`src/rtl/bk_adder_pkg.sv`:
```
// Shared types and constants for the byte-serial Brent-Kung adder controller.
package bk_adder_pkg;

  localparam int SLICE_W = 8;

  typedef enum logic [1:0] {
    IDLE = 2'd0,
    CALC = 2'd1,
    DONE = 2'd2
  } state_t;

endpackage

```
`src/rtl/bk_adder8_core.sv`:
```
// Combinational 8-bit Brent-Kung adder; cin is folded into bit 0 generate.
module bk_adder8_core
  import bk_adder_pkg::*;
(
  input  logic [SLICE_W-1:0] x,
  input  logic [SLICE_W-1:0] y,
  input  logic               cin,
  output logic [SLICE_W-1:0] s,
  output logic               cout
);

  logic [7:0] p, g, gc;
  logic [3:0] p1, g1;
  logic [1:0] p2, g2;
  logic [8:0] c;

  genvar gi;
  generate
    for (gi = 0; gi < 8; gi++) begin : g_pg
      assign p[gi] = x[gi] ^ y[gi];
      if (gi == 0) begin : g_b0
        assign g[gi] = (x[gi] & y[gi]) | (p[gi] & cin);
      end else begin : g_bn
        assign g[gi] = x[gi] & y[gi];
      end
    end
    for (gi = 0; gi < 4; gi++) begin : g_lvl1
      assign g1[gi] = g[2*gi+1] | (p[2*gi+1] & g[2*gi]);
      assign p1[gi] = p[2*gi+1] & p[2*gi];
    end
    for (gi = 0; gi < 2; gi++) begin : g_lvl2
      assign g2[gi] = g1[2*gi+1] | (p1[2*gi+1] & g1[2*gi]);
      assign p2[gi] = p1[2*gi+1] & p1[2*gi];
    end
  endgenerate

  // Up-sweep gives group carries at bits 1,3,7; down-sweep fills the rest.
  assign gc[0] = g[0];
  assign gc[1] = g1[0];
  assign gc[3] = g2[0];
  assign gc[7] = g2[1] | (p2[1] & g2[0]);
  assign gc[5] = g1[2] | (p1[2] & gc[3]);
  assign gc[2] = g[2] | (p[2] & gc[1]);
  assign gc[4] = g[4] | (p[4] & gc[3]);
  assign gc[6] = g[6] | (p[6] & gc[5]);

  assign c = {gc, cin};

  generate
    for (gi = 0; gi < 8; gi++) begin : g_sum
      assign s[gi] = p[gi] ^ c[gi];
    end
  endgenerate

  assign cout = c[8];

endmodule

```
`src/rtl/bk_seq_adder32_ctrl.sv`:
```
// Byte-serial adder: one shared 8-bit Brent-Kung slice per cycle, LSB first.
// Optional subtract mode enabled by macro BK_SEQ_ADDER_SUBTRACT_EN.
module bk_seq_adder32_ctrl
  import bk_adder_pkg::*;
#(
  parameter int NBYTES = 4
) (
  input  logic                        clk,
  input  logic                        rst,
  input  logic                        in_valid,
  output logic                        in_ready,
  input  logic [SLICE_W*NBYTES-1:0]   a,
  input  logic [SLICE_W*NBYTES-1:0]   b,
`ifdef BK_SEQ_ADDER_SUBTRACT_EN
  input  logic                        sub,
`endif
  output logic                        out_valid,
  input  logic                        out_ready,
  output logic [SLICE_W*NBYTES:0]     sum
);

  localparam int W     = SLICE_W * NBYTES;
  localparam int CNT_W = $clog2(NBYTES);
  localparam logic [CNT_W-1:0] CNT_LAST = CNT_W'(NBYTES - 1);

  state_t              state_reg;
  logic [CNT_W-1:0]    cnt_reg;
  logic                carry_reg;
  logic                in_ready_reg;
  logic                out_valid_reg;
  logic [W-1:0]        a_reg, b_reg;
  logic [W:0]          sum_reg;
  logic [SLICE_W-1:0]  x_slice, y_slice, s_slice;
  logic                cout;

`ifdef BK_SEQ_ADDER_SUBTRACT_EN
  logic sub_reg;
  assign y_slice = b_reg[cnt_reg*SLICE_W +: SLICE_W] ^ {SLICE_W{sub_reg}};
`else
  assign y_slice = b_reg[cnt_reg*SLICE_W +: SLICE_W];
`endif
  assign x_slice = a_reg[cnt_reg*SLICE_W +: SLICE_W];

  bk_adder8_core u_core (
    .x    (x_slice),
    .y    (y_slice),
    .cin  (carry_reg),
    .s    (s_slice),
    .cout (cout)
  );

  always_ff @(posedge clk) begin
    if (rst) begin
      state_reg     <= IDLE;
      cnt_reg       <= '0;
      carry_reg     <= 1'b0;
      in_ready_reg  <= 1'b1;
      out_valid_reg <= 1'b0;
      a_reg         <= '0;
      b_reg         <= '0;
      sum_reg       <= '0;
`ifdef BK_SEQ_ADDER_SUBTRACT_EN
      sub_reg       <= 1'b0;
`endif
    end else begin
      case (state_reg)
        IDLE: begin
          if (in_valid && in_ready_reg) begin
            a_reg        <= a;
            b_reg        <= b;
            cnt_reg      <= '0;
            sum_reg      <= '0;
            in_ready_reg <= 1'b0;
            state_reg    <= CALC;
`ifdef BK_SEQ_ADDER_SUBTRACT_EN
            sub_reg      <= sub;
            carry_reg    <= sub;
`else
            carry_reg    <= 1'b0;
`endif
          end
        end
        CALC: begin
          sum_reg[cnt_reg*SLICE_W +: SLICE_W] <= s_slice;
          carry_reg <= cout;
          if (cnt_reg == CNT_LAST) begin
            sum_reg[W]    <= cout;
            cnt_reg       <= '0;
            out_valid_reg <= 1'b1;
            state_reg     <= DONE;
          end else begin
            cnt_reg <= cnt_reg + CNT_W'(1);
          end
        end
        DONE: begin
          if (out_ready) begin
            out_valid_reg <= 1'b0;
            in_ready_reg  <= 1'b1;
            state_reg     <= IDLE;
          end
        end
        default: begin
          state_reg     <= IDLE;
          in_ready_reg  <= 1'b1;
          out_valid_reg <= 1'b0;
        end
      endcase
    end
  end

  assign in_ready  = in_ready_reg;
  assign out_valid = out_valid_reg;
  assign sum       = sum_reg;

endmodule

```
`config.mk`:
```
export PLATFORM = ihp-sg13g2
export DESIGN_NAME = bk_seq_adder32_ctrl
export DESIGN_NICKNAME = d
export VERILOG_FILES = /design/src/rtl/bk_adder_pkg.sv /design/src/rtl/bk_adder8_core.sv /design/src/rtl/bk_seq_adder32_ctrl.sv
export SDC_FILE = /design/constraint.sdc
export NUM_CORES = 1
export LEC_CHECK = 0
export ABC_AREA = 0
export BUFFER_PORTS_ARGS = -buffer_cell sg13g2_buf_2
export CORE_MARGIN = 22
export CORE_UTILIZATION = 58
export CTS_BUF_LIST = sg13g2_buf_8
export CTS_CLUSTER_SIZE = 5
export DETAILED_ROUTE_END_ITERATION = 8
export HOLD_SLACK_MARGIN = 0.15
export PLACE_DENSITY = 0.84
export SLEW_MARGIN = 20
export SYNTH_ARGS = -nofsm -noshare
export SYNTH_HDL_FRONTEND = slang
export SYNTH_SLANG_ARGS = --single-unit
export TNS_END_PERCENT = 50
```
`constraint.sdc`:
```
create_clock -name clk -period 1.55 [get_ports clk]
set_input_delay 0.155 -clock clk [delete_from_list [all_inputs] [get_ports clk]]
set_output_delay 0.155 -clock clk [all_outputs]
set_load 0.02 [all_outputs]
```
-- Word-level counts from Yosys, hierarchy flattened
Cells that the tools add are included.
Widths: inputs -> output; s select.
- bits in registers: 104
- output and inout bits: 35
- bits of input ports: 68
- add/subtract/negate cells: 2
- muxes and demuxes: 18
- bitwise logic cells: 54
- reduce and logical (&&, ||, !) cells: 8
- eq/ne operators: 6
- shifts and indexed selects: 4
- operator list (kind ; count):
    $pmux 33 s2 ; 1
    $shiftx 32x6->8 ; 2
    $neg 5->34 ; 1
    $shift 8x34->33 const A ; 1
    $shiftx 8x34->33 ; 1
    $bwmux 33 ; 1
    $mux 33 ; 1
    $and 1x1->1 ; 24
    $xor 1x1->1 ; 16
    $or 1x1->1 ; 12
    $mux 2 ; 5
    $reduce_and 3->1 ; 3
    $ne 2x2->1 const B ; 3
    $pmux 1 s3 ; 2
    $pmux 2 s3 ; 1
    $mux 1 ; 5
    $eq 2x2->1 const B ; 2
    $pmux 2 s2 ; 1
    $reduce_and 2->1 ; 2
    $add 2x1->2 const B ; 1
    $eq 2x1->1 const B ; 1
    $logic_not 2->1 ; 1
    $not 1->1 ; 2
    $pmux 1 s2 ; 1
    2 further kinds ; 2

-- Depth between registers and ports, before layout
Gate-level depths: netlist (run 1).
- word-level depth: 17
- depth in mapped cells: 11
- gate-level depth less buffers: 7

-- Modules after synthesis
Synthesis (run 1) repeated with hierarchy kept, for this count alone.
- cell total of the unflattened synthesis: 589
- area total of the unflattened synthesis: 10545.1 um2
- by module, submodules not included (module ; cells an instance ; area an instance (um2) ; times used):
    bk_seq_adder32_ctrl ; 530 ; 9935.6 ; 1
    bk_adder8_core ; 59 ; 609.6 ; 1

-- Least setup slack after synthesis (run 1)
Ideal clock, no wire load.
- kind: register to register
- start: register cnt_reg[0]
- end: register sum_reg[7], in the netlist sum[7]
- path buffers: 2
- stages on the path, launching flop included: 10
- setup slack: 0.121 ns
- arrival time: 1.311 ns
- data required time: 1.432 ns
- clock period less this slack: 1.429 ns
- cell sequence: dfrbpq_1 -> buf_16 -> buf_16 -> mux4_1 -> nor3_1 -> a221oi_1 -> o21ai_1 -> mux2_2 -> a22oi_1 -> inv_1
- cells in the longest elaborated chain, start to end: 16
- ends and longest elaborated chain (what ; RTL line ; source):
    start: declaration ; bk_seq_adder32_ctrl.sv:27 ; logic [CNT_W-1:0] cnt_reg;
    start signal: assignment ; bk_seq_adder32_ctrl.sv:92 ; cnt_reg <= cnt_reg + CNT_W'(1);
    $shiftx 32x6->8, on equally long branches ; bk_seq_adder32_ctrl.sv:42, bk_seq_adder32_ctrl.sv:40 ;
    $xor 1x1->1 ; bk_adder8_core.sv:20 ; assign p[gi] = x[gi] ^ y[gi];
    $and 1x1->1 ; bk_adder8_core.sv:22 ; assign g[gi] = (x[gi] & y[gi]) | (p[gi] & cin);
    $or 1x1->1 ; bk_adder8_core.sv:22 ;
    $and 1x1->1 ; bk_adder8_core.sv:28 ; assign g1[gi] = g[2*gi+1] | (p[2*gi+1] & g[2*gi]);
    $or 1x1->1 ; bk_adder8_core.sv:28 ;
    $and 1x1->1 ; bk_adder8_core.sv:32 ; assign g2[gi] = g1[2*gi+1] | (p1[2*gi+1] & g1[2*gi]);
    $or 1x1->1 ; bk_adder8_core.sv:32 ;
    $and 1x1->1 ; bk_adder8_core.sv:42 ; assign gc[5] = g1[2] | (p1[2] & gc[3]);
    $or 1x1->1 ; bk_adder8_core.sv:42 ;
    $and 1x1->1 ; bk_adder8_core.sv:45 ; assign gc[6] = g[6] | (p[6] & gc[5]);
    $or 1x1->1 ; bk_adder8_core.sv:45 ;
    $xor 1x1->1 ; bk_adder8_core.sv:51 ; assign s[gi] = p[gi] ^ c[gi];
    $shiftx 8x34->33 ; bk_seq_adder32_ctrl.sv:84 ; sum_reg[cnt_reg*SLICE_W +: SLICE_W] <= s_slice;
    $bwmux 33 (*) ; bk_seq_adder32_ctrl.sv:84 ;
    $pmux 33 s2 (*) ; bk_seq_adder32_ctrl.sv:66 ; case (state_reg)
    end signal: indexed assignment ; bk_seq_adder32_ctrl.sv:84 ;
    end signal: indexed assignment ; bk_seq_adder32_ctrl.sv:87 ; sum_reg[W] <= cout;
    end: declaration ; bk_seq_adder32_ctrl.sv:32 ; logic [W:0] sum_reg;
Every way passes the cells marked *; elsewhere a longest branch is shown, timed or not.
A chain may end at the register's enable or synchronous reset.

-- Worst setup path after layout (run 1)
- start: register cnt_reg[0]
- end: register carry_reg
- cells in the longest elaborated chain, start to end: 11
- ends and longest elaborated chain (what ; RTL line ; source):
    $shiftx 32x6->8, on equally long branches ; bk_seq_adder32_ctrl.sv:42, bk_seq_adder32_ctrl.sv:40 ;
    $xor 1x1->1 ; bk_adder8_core.sv:20 ;
    $and 1x1->1 ; bk_adder8_core.sv:22 ;
    $or 1x1->1 ; bk_adder8_core.sv:22 ;
    $and 1x1->1 ; bk_adder8_core.sv:28 ;
    $or 1x1->1 ; bk_adder8_core.sv:28 ;
    $and 1x1->1 ; bk_adder8_core.sv:32 ;
    $or 1x1->1 ; bk_adder8_core.sv:32 ;
    $and 1x1->1 ; bk_adder8_core.sv:41 ; assign gc[7] = g2[1] | (p2[1] & g2[0]);
    $or 1x1->1 (*) ; bk_adder8_core.sv:41 ;
    $pmux 1 s2 (*) ; bk_seq_adder32_ctrl.sv:66 ;
    end signal: assignment ; bk_seq_adder32_ctrl.sv:85 ; carry_reg <= cout;
    end: declaration ; bk_seq_adder32_ctrl.sv:28 ; logic carry_reg;
Marks and branches as above.

==> metrics.yaml, run 1 <==
status: "finished, violations left"
violations: "fanout limit, setup timing"
drc_errors: 0
hold_class: "input port to flip-flop"
syn2layout_area_growth_pct: 36.1
dp_hpwl_um: 17100
taps: 0
fp.dieW_um: 174
drv_fanout: 1
final_hold_viol_count: 0
arrival_ns: 1.73
antenna_found_initial: 0
grt_pass1_vias: 5408
yosys.area.top_type: "dfrbpq_1"
criticalPathCategory: "flip-flop to flip-flop"
drv_slew: 0
critPathMaxStageDelay_ns: 0.31
syn_avg_cell_area_sq_um: 17.0
ys_ff_latch: 104
tightest_slew_ns: 0.403
tns_ns: -0.745
fin_ws_ns: -0.0737
synth_seq_area_share_pct: 52.1
start_kind: "flip-flop"
gp_routability_congestion: 0.542
p_leak_nw: 311
synthDominantCellAreaShare_pct: 52.1
max_freq_mhz: 616
critPathSlowestCell: "mux4_1"
drt_iter0_markers: 291
endpoint_kind: "flip-flop"
numCtsBuffers: 17
syn_inst: 574
h-tree-depth: 4
ys_warn_count: 1
io_buffers: 102
overflow: 0
num_antenna_cells: 0
cts-root-buf: "buf_8"
drt_first_pass_iters: 5
slew_headroom_pct: 83.9
setup_violations: 23
wl_per_cell_um: 26.3
clk_path_buf_depth: 2
post_drt_via_cell_ratio: 5.84
coreArea_sq_mm: 0.0167
clock-sinks: 104
min_period_over_period_pct: 105
path_cells: "buf_8 -> buf_1 -> mux4_1 -> buf_1 -> nor3_1 -> a221oi_1 -> o21ai_1 -> a21o_1 -> a21o_1 -> o21ai_1"
worstPathRequired_ns: 1.66
path_max_fanout: 6
skew_ns: 0.00601
yosys-top-cells-area: "dfrbpq_1 52%, nand2_1 12%, a21oi_1 7.7%"
track_usage_pct: 10.9
synth_cell_types: 32
drive_gt1_share_pct: 17.6
cts.clk_slew.worst_paths_ns: 0.04
dieArea_sq_mm: 0.0302
maxCapViolations: 0
syn_area_sq_mm: 0.00978
nets: 989
grt_max_degree: 17
ir_worst_vdd_mv: 8.34
grt_first_pass_wirelength_um: 37600
rows: 34
final_area_sq_mm: 0.0133
dpl-instance-area_sq_mm: 0.0116
vias: 5412
ios: 103
holdPathStages: 4
rr_worst_depth: 10
power_density_mw_per_mm2: 458
largest_register_ffs: 33
rsz0062_at_grt: "yes"
tritoncts: "done"
pre_cts_ws_ns: -0.124
initial_core_util_pct: 58.7
clock_latency_ns: 0.23
period_minus_slack_ns: 1.62
antenna_left: 0
totalWireLength_um: 24300
die_y_um: 174
-- through the flow --
step	hold slack (ns)	utilization, %	instances	power (mW)
2_1_floorplan	0.256	-	677	4.27
4_1_cts	0.154	79.4	920	6.04
3_3_place_gp	0.276	69.8	822	4.46
5_1_grt	0.171	79.9	927	6.26
6_report	0.163	79.9	927	6.09
3_5_place_dp	0.285	69.9	823	4.49
-- synthesized netlist by cell type --
cell type and count:
a21o_1 3, a21oi_1 83, a21oi_2 5, a221oi_1 3, a22oi_1 10, and2_1 4
and3_1 1, buf_1 32, buf_16 2, buf_2 3, buf_4 4, buf_8 5
dfrbpq_1 104, dlygate4sd2_1 1, inv_1 13, mux2_2 1, mux4_1 16, nand2_1 156
nand2b_1 1, nand2b_2 1, nand3_1 41, nand3b_1 8, nand4_1 4, nor2_1 26
nor2b_1 5, nor3_1 3, o21ai_1 17, or2_1 3, or3_1 1, tiehi 1
xnor2_1 13, xor2_1 4
-- worst max-delay path, delay by kind of cell, from the launching register on --
family                 cells  cell delay, ns
AOI/OAI and AO/OA          5            0.49
muxes                      1            0.31
and+or+nand+nor            1            0.16
buffers and inverters      3            0.33
DFF                        1            0.21
-- cell usage in the layout, fill, tap and decap left out, drive strengths merged, types with 2 or more instances in the layout --
master / count
and2: 4
a21oi: 88
buf: 225
nand3: 41
nand3b: 8
a21o: 3
inv: 21
nor3: 3
nor2b: 5
a221oi: 3
dlygate4sd3: 64
nand2: 156
nor2: 26
a22oi: 10
xor2: 4
nand4: 4
or2: 3
o21ai: 17
dfrbpq: 104
xnor2: 13
nand2b: 2
tiehi: 104
mux4: 16
-- kinds of logic after synthesis --
| family | Yosys count | share of synthesized area [%] |
|---|---|---|
| AND/OR/NAND/NOR | 254 | 20.7 |
| AO/OA/AOI/OAI | 121 | 12.0 |
| flip-flops | 104 | 52.1 |
| buffers and inverters | 60 | 6.25 |
| XOR/XNOR | 17 | 2.52 |
| multiplexers | 17 | 6.44 |
| other | 1 | 0.0742 |
-- repair_timing --
action | 4_1_cts | 5_1_grt
endpoints found under the setup margin | 22 | 33
hold buffers | 64 | 0
pin swaps | 9 | 16
resized for setup | 9 | 11
endpoints found under the hold margin | 64 | 0
setup buffers | 8 | 8
-- layout make-up --
class	count	area, sq um
fillers	623	3340
multi-input cells	409	4110
repair buffers	272	2840
tie cells	104	755
inverters	13	70.8
flip-flops and latches	104	5100
clock inverters	8	43.5
clock buffers	17	401
-- power breakdown --
part	total, mW	switching [mW]	internal, mW
combinational	0.783	0.411	0.372
clock	1.48	0.664	0.816
sequential	3.83	0.0499	3.78
-- final timing paths --
path | startpoint | slack [ns] | to
worst max-delay path | cnt_reg[0] | -0.07 | carry_reg
worst min-delay path | in_valid | 0.16 | in_ready
worst max register to register | cnt_reg[0] | -0.07 | carry_reg
worst min register to register | sum[27] | 0.30 | sum[27]
-- routing by layer --
metal | global-route usage [%] | wire length (um) | up-vias
Metal5 | 0 | 17 | -
Metal2 | 30.2 | 13500 | 2553
Metal1 | - | - | 2641
Metal4 | 0.805 | 1440 | 3
Metal3 | 14.5 | 9340 | 215
Power figures use the tool's default switching activity.
==> run 2, diff against run 1 <==
--- a/config.mk
+++ b/config.mk
@@ -13,7 +13,7 @@
 export CTS_CLUSTER_SIZE = 5
 export DETAILED_ROUTE_END_ITERATION = 8
 export HOLD_SLACK_MARGIN = 0.15
-export PLACE_DENSITY = 0.84
+export PLACE_DENSITY = 0.83
 export SLEW_MARGIN = 20
 export SYNTH_ARGS = -nofsm -noshare
 export SYNTH_HDL_FRONTEND = slang
==> run 2 against run 1 <==
Against the previous run:
- the flow still finishes with violations (fanout limit, setup timing)
- critical path type unchanged
- clock skew rose by 0.0061 ns
- clock-buffer cell count did not move
- largest power group unchanged
- highest routed layer unchanged
- maximum frequency fell by 2.6%
- non-clock buffer count fell by 12
==> metrics.yaml, run 2 (same netlist as run 1, synthesis figures left out) <==
status: "finished, violations left"  # unchanged
violations: "fanout limit, setup timing"  # unchanged
post_drt_via_cell_ratio: 5.83  # was 5.84
r2r_start: "cnt_reg[0]"  # unchanged
taps: 0  # unchanged
grt_first_pass_wirelength_um: 36400  # was 37600 um
path_cells: "buf_16 -> mux4_1 -> o21ai_1 -> a21o_1 -> a21oi_2 -> o21ai_1 -> buf_2 -> nand3b_1 -> nand3_1"  # was buf_8 -> buf_1 -> mux4_1 -> buf_1 -> nor3_1 -> a221oi_1 -> o21ai_1 -> a21o_1 -> a21o_1 -> o21ai_1
gp_routability_congestion: 0.533  # was 0.542
reg2reg_to: "sum[20]"  # was carry_reg
dieArea_sq_mm: 0.0302  # unchanged
tightest_slew_ns: 0.279  # was 0.403 ns
min_from: "rst"  # was in_valid
ir_worst_vdd_mv: 8.63  # was 8.34 mV
min_to: "sum[28]"  # was in_ready
rsz0062_at_grt: "yes"  # unchanged
final_area_sq_mm: 0.0133  # about the same
final_hold_viol_count: 0  # unchanged
largest_register_ffs: 33  # unchanged
totalPowerFinal_mw: 6.09  # about the same
criticalPathCategory: "flip-flop to flip-flop"  # unchanged
wl_metal3_um: 9560  # was 9340 um
max_freq_mhz: 600  # was 616 MHz
fp.dieW_um: 174  # unchanged
wl_per_cell_um: 26.3  # about the same
dp_hpwl_um: 16800  # was 17100 um
grt_max_degree: 17  # unchanged
tns_ns: -1.94  # was -0.745 ns
skew_ns: 0.0121  # was 0.00601 ns
antenna_left: 0  # unchanged
endpoint_kind: "flip-flop"  # unchanged
critPathSlowestCell: "mux4_1"  # unchanged
nets: 977  # was 989
overflow: 0  # unchanged
cpMostUsedCell: "o21ai_1"
final_cell_mix: "152 x nand2_1, 117 x buf_2, 104 x tiehi, 103 x dfrbpq_1, 82 x a21oi_1"  # was 152 x nand2_1, 123 x buf_2, 104 x tiehi, 103 x dfrbpq_1, 81 x a21oi_1
min_period_over_period_pct: 108  # was 105%
final_common_cell: "nand2_1"  # unchanged
cts.clk_slew.worst_paths_ns: 0.03  # was 0.04 ns
numCtsBuffers: 17  # unchanged
pre_cts_ws_ns: -0.0862  # was -0.124 ns
clock-sinks: 104  # unchanged
tritoncts: "done"  # unchanged
cts-root-buf: "buf_8"  # unchanged
h-tree-depth: 4  # unchanged
rr_worst_depth: 9  # was 10
antenna_found_initial: 0  # unchanged
io_buffers: 102  # unchanged
final_util_pct: 80.0  # was 79.9%
wl_metal2_um: 12300  # was 13500 um
holdPathStages: 4  # unchanged
num_antenna_cells: 0  # unchanged
rrSetupSlack_ns: -0.12  # was -0.07 ns
initial_core_util_pct: 58.7  # unchanged
die_y_um: 174  # unchanged
coreArea_sq_mm: 0.0167  # unchanged
critPathMaxStageDelay_ns: 0.27  # was 0.31 ns
syn2layout_area_growth_pct: 36.2  # was 36.1%
period_minus_slack_ns: 1.67  # was 1.62 ns
hold_class: "input port to flip-flop"  # unchanged
setup_violations: 26  # was 23
drv_slew: 0  # unchanged
path_max_fanout: 8  # was 6
arrival_ns: 1.77  # was 1.73 ns
drv_fanout: 1  # unchanged
power_density_mw_per_mm2: 457  # was 458 mW/mm^2
clk_path_buf_depth: 2  # unchanged
fin_ws_ns: -0.118  # was -0.0737 ns
dpl-instance-area_sq_mm: 0.0116  # about the same
drc_errors: 0  # unchanged
rows: 34  # unchanged
maxCapViolations: 0  # unchanged
worstPathRequired_ns: 1.65  # was 1.66 ns
slew_headroom_pct: 88.9  # was 83.9%
ios: 103  # unchanged
drive_gt1_share_pct: 17.4  # was 17.6%
track_usage_pct: 10.6  # was 10.9%
path_buf_inv: 2  # was 3
drt_iter0_markers: 371  # was 291
start_kind: "flip-flop"  # unchanged
grt_pass1_vias: 5243  # was 5408
vias: 5331  # was 5412
totalWireLength_um: 24000  # was 24300 um
drt_first_pass_iters: 5  # unchanged
clock_latency_ns: 0.24  # was 0.23 ns
wl_metal4_um: 2100  # was 1440 um
path_delay_family: "compound AO/OA/AOI/OAI gates"  # unchanged
p_leak_nw: 315  # was 311 nW
==> run 2: cell types whose count changed in the layout (fill, tap and decap cells not counted), sizes merged <==
| cell | delta |
|---|---|
| buf | -14 |
| dlygate4sd3 | +2 |
==> run 2: final cells by class <==
class                           count  area [sq um]
Sequential cell                   104          5100
Multi-Input combinational cell    409          4090
Fill cell                         607          3330
Timing Repair Buffer              260          2860
Tie cell                          104           755
Clock buffer                       17           401
Inverter                           13          70.8
Clock inverter                      8          43.5
==> run 2: power by group <==
part           total (mW)  switching [mW]  internal, mW
Clock                1.47           0.651         0.815
Sequential           3.84          0.0555          3.78
Combinational       0.789           0.403         0.385
==> run 2: worst max path at each step <==
stage	end	startpoint	cells past startpoint
2_1_floorplan	sum[7]	cnt_reg[0]	9
3_3_place_gp	sum[28]	cnt_reg[0]	9
5_1_grt	sum[20]	cnt_reg[0]	9
6_report	sum[20]	cnt_reg[0]	9
4_1_cts	sum[20]	cnt_reg[0]	9
3_5_place_dp	sum[14]	cnt_reg[0]	9
==> run 2: routing by layer <==
| metal | track usage [%] | vias to the layer above | part of all wire (%) |
|---|---|---|---|
| Metal3 | 15.0 | 265 | 40 |
| Metal5 | 0 | - | 0.21 |
| Metal2 | 27.9 | 2437 | 51 |
| Metal1 | - | 2623 | - |
| Metal4 | 0.969 | 6 | 8.7 |
==> run 2: metrics by stage <==
step	hold WS, ns	instances
floorplan	0.256	677
global placement	0.278	805
detailed placement	0.281	805
CTS	0.153	901
global route	0.213	915
finish	0.222	915
==> run 2: repair_timing <==
action,CTS,global route
setup endpoints to repair,22,30
setup buffers,6,15
pin swaps,12,18
gates resized for setup,1,11
hold buffers,65,1
hold endpoints to repair,65,1
gates cloned,0,0
==> run 2: worst reg2reg max path: stages, from the launching register on <==
cell and delay, ns:
dfrbpq_2 0.24, buf_16 0.11, mux4_1 0.27, o21ai_1 0.21
a21o_1 0.17, a21oi_2 0.08, o21ai_1 0.15, buf_2 0.16
nand3b_1 0.09, nand3_1 0.07
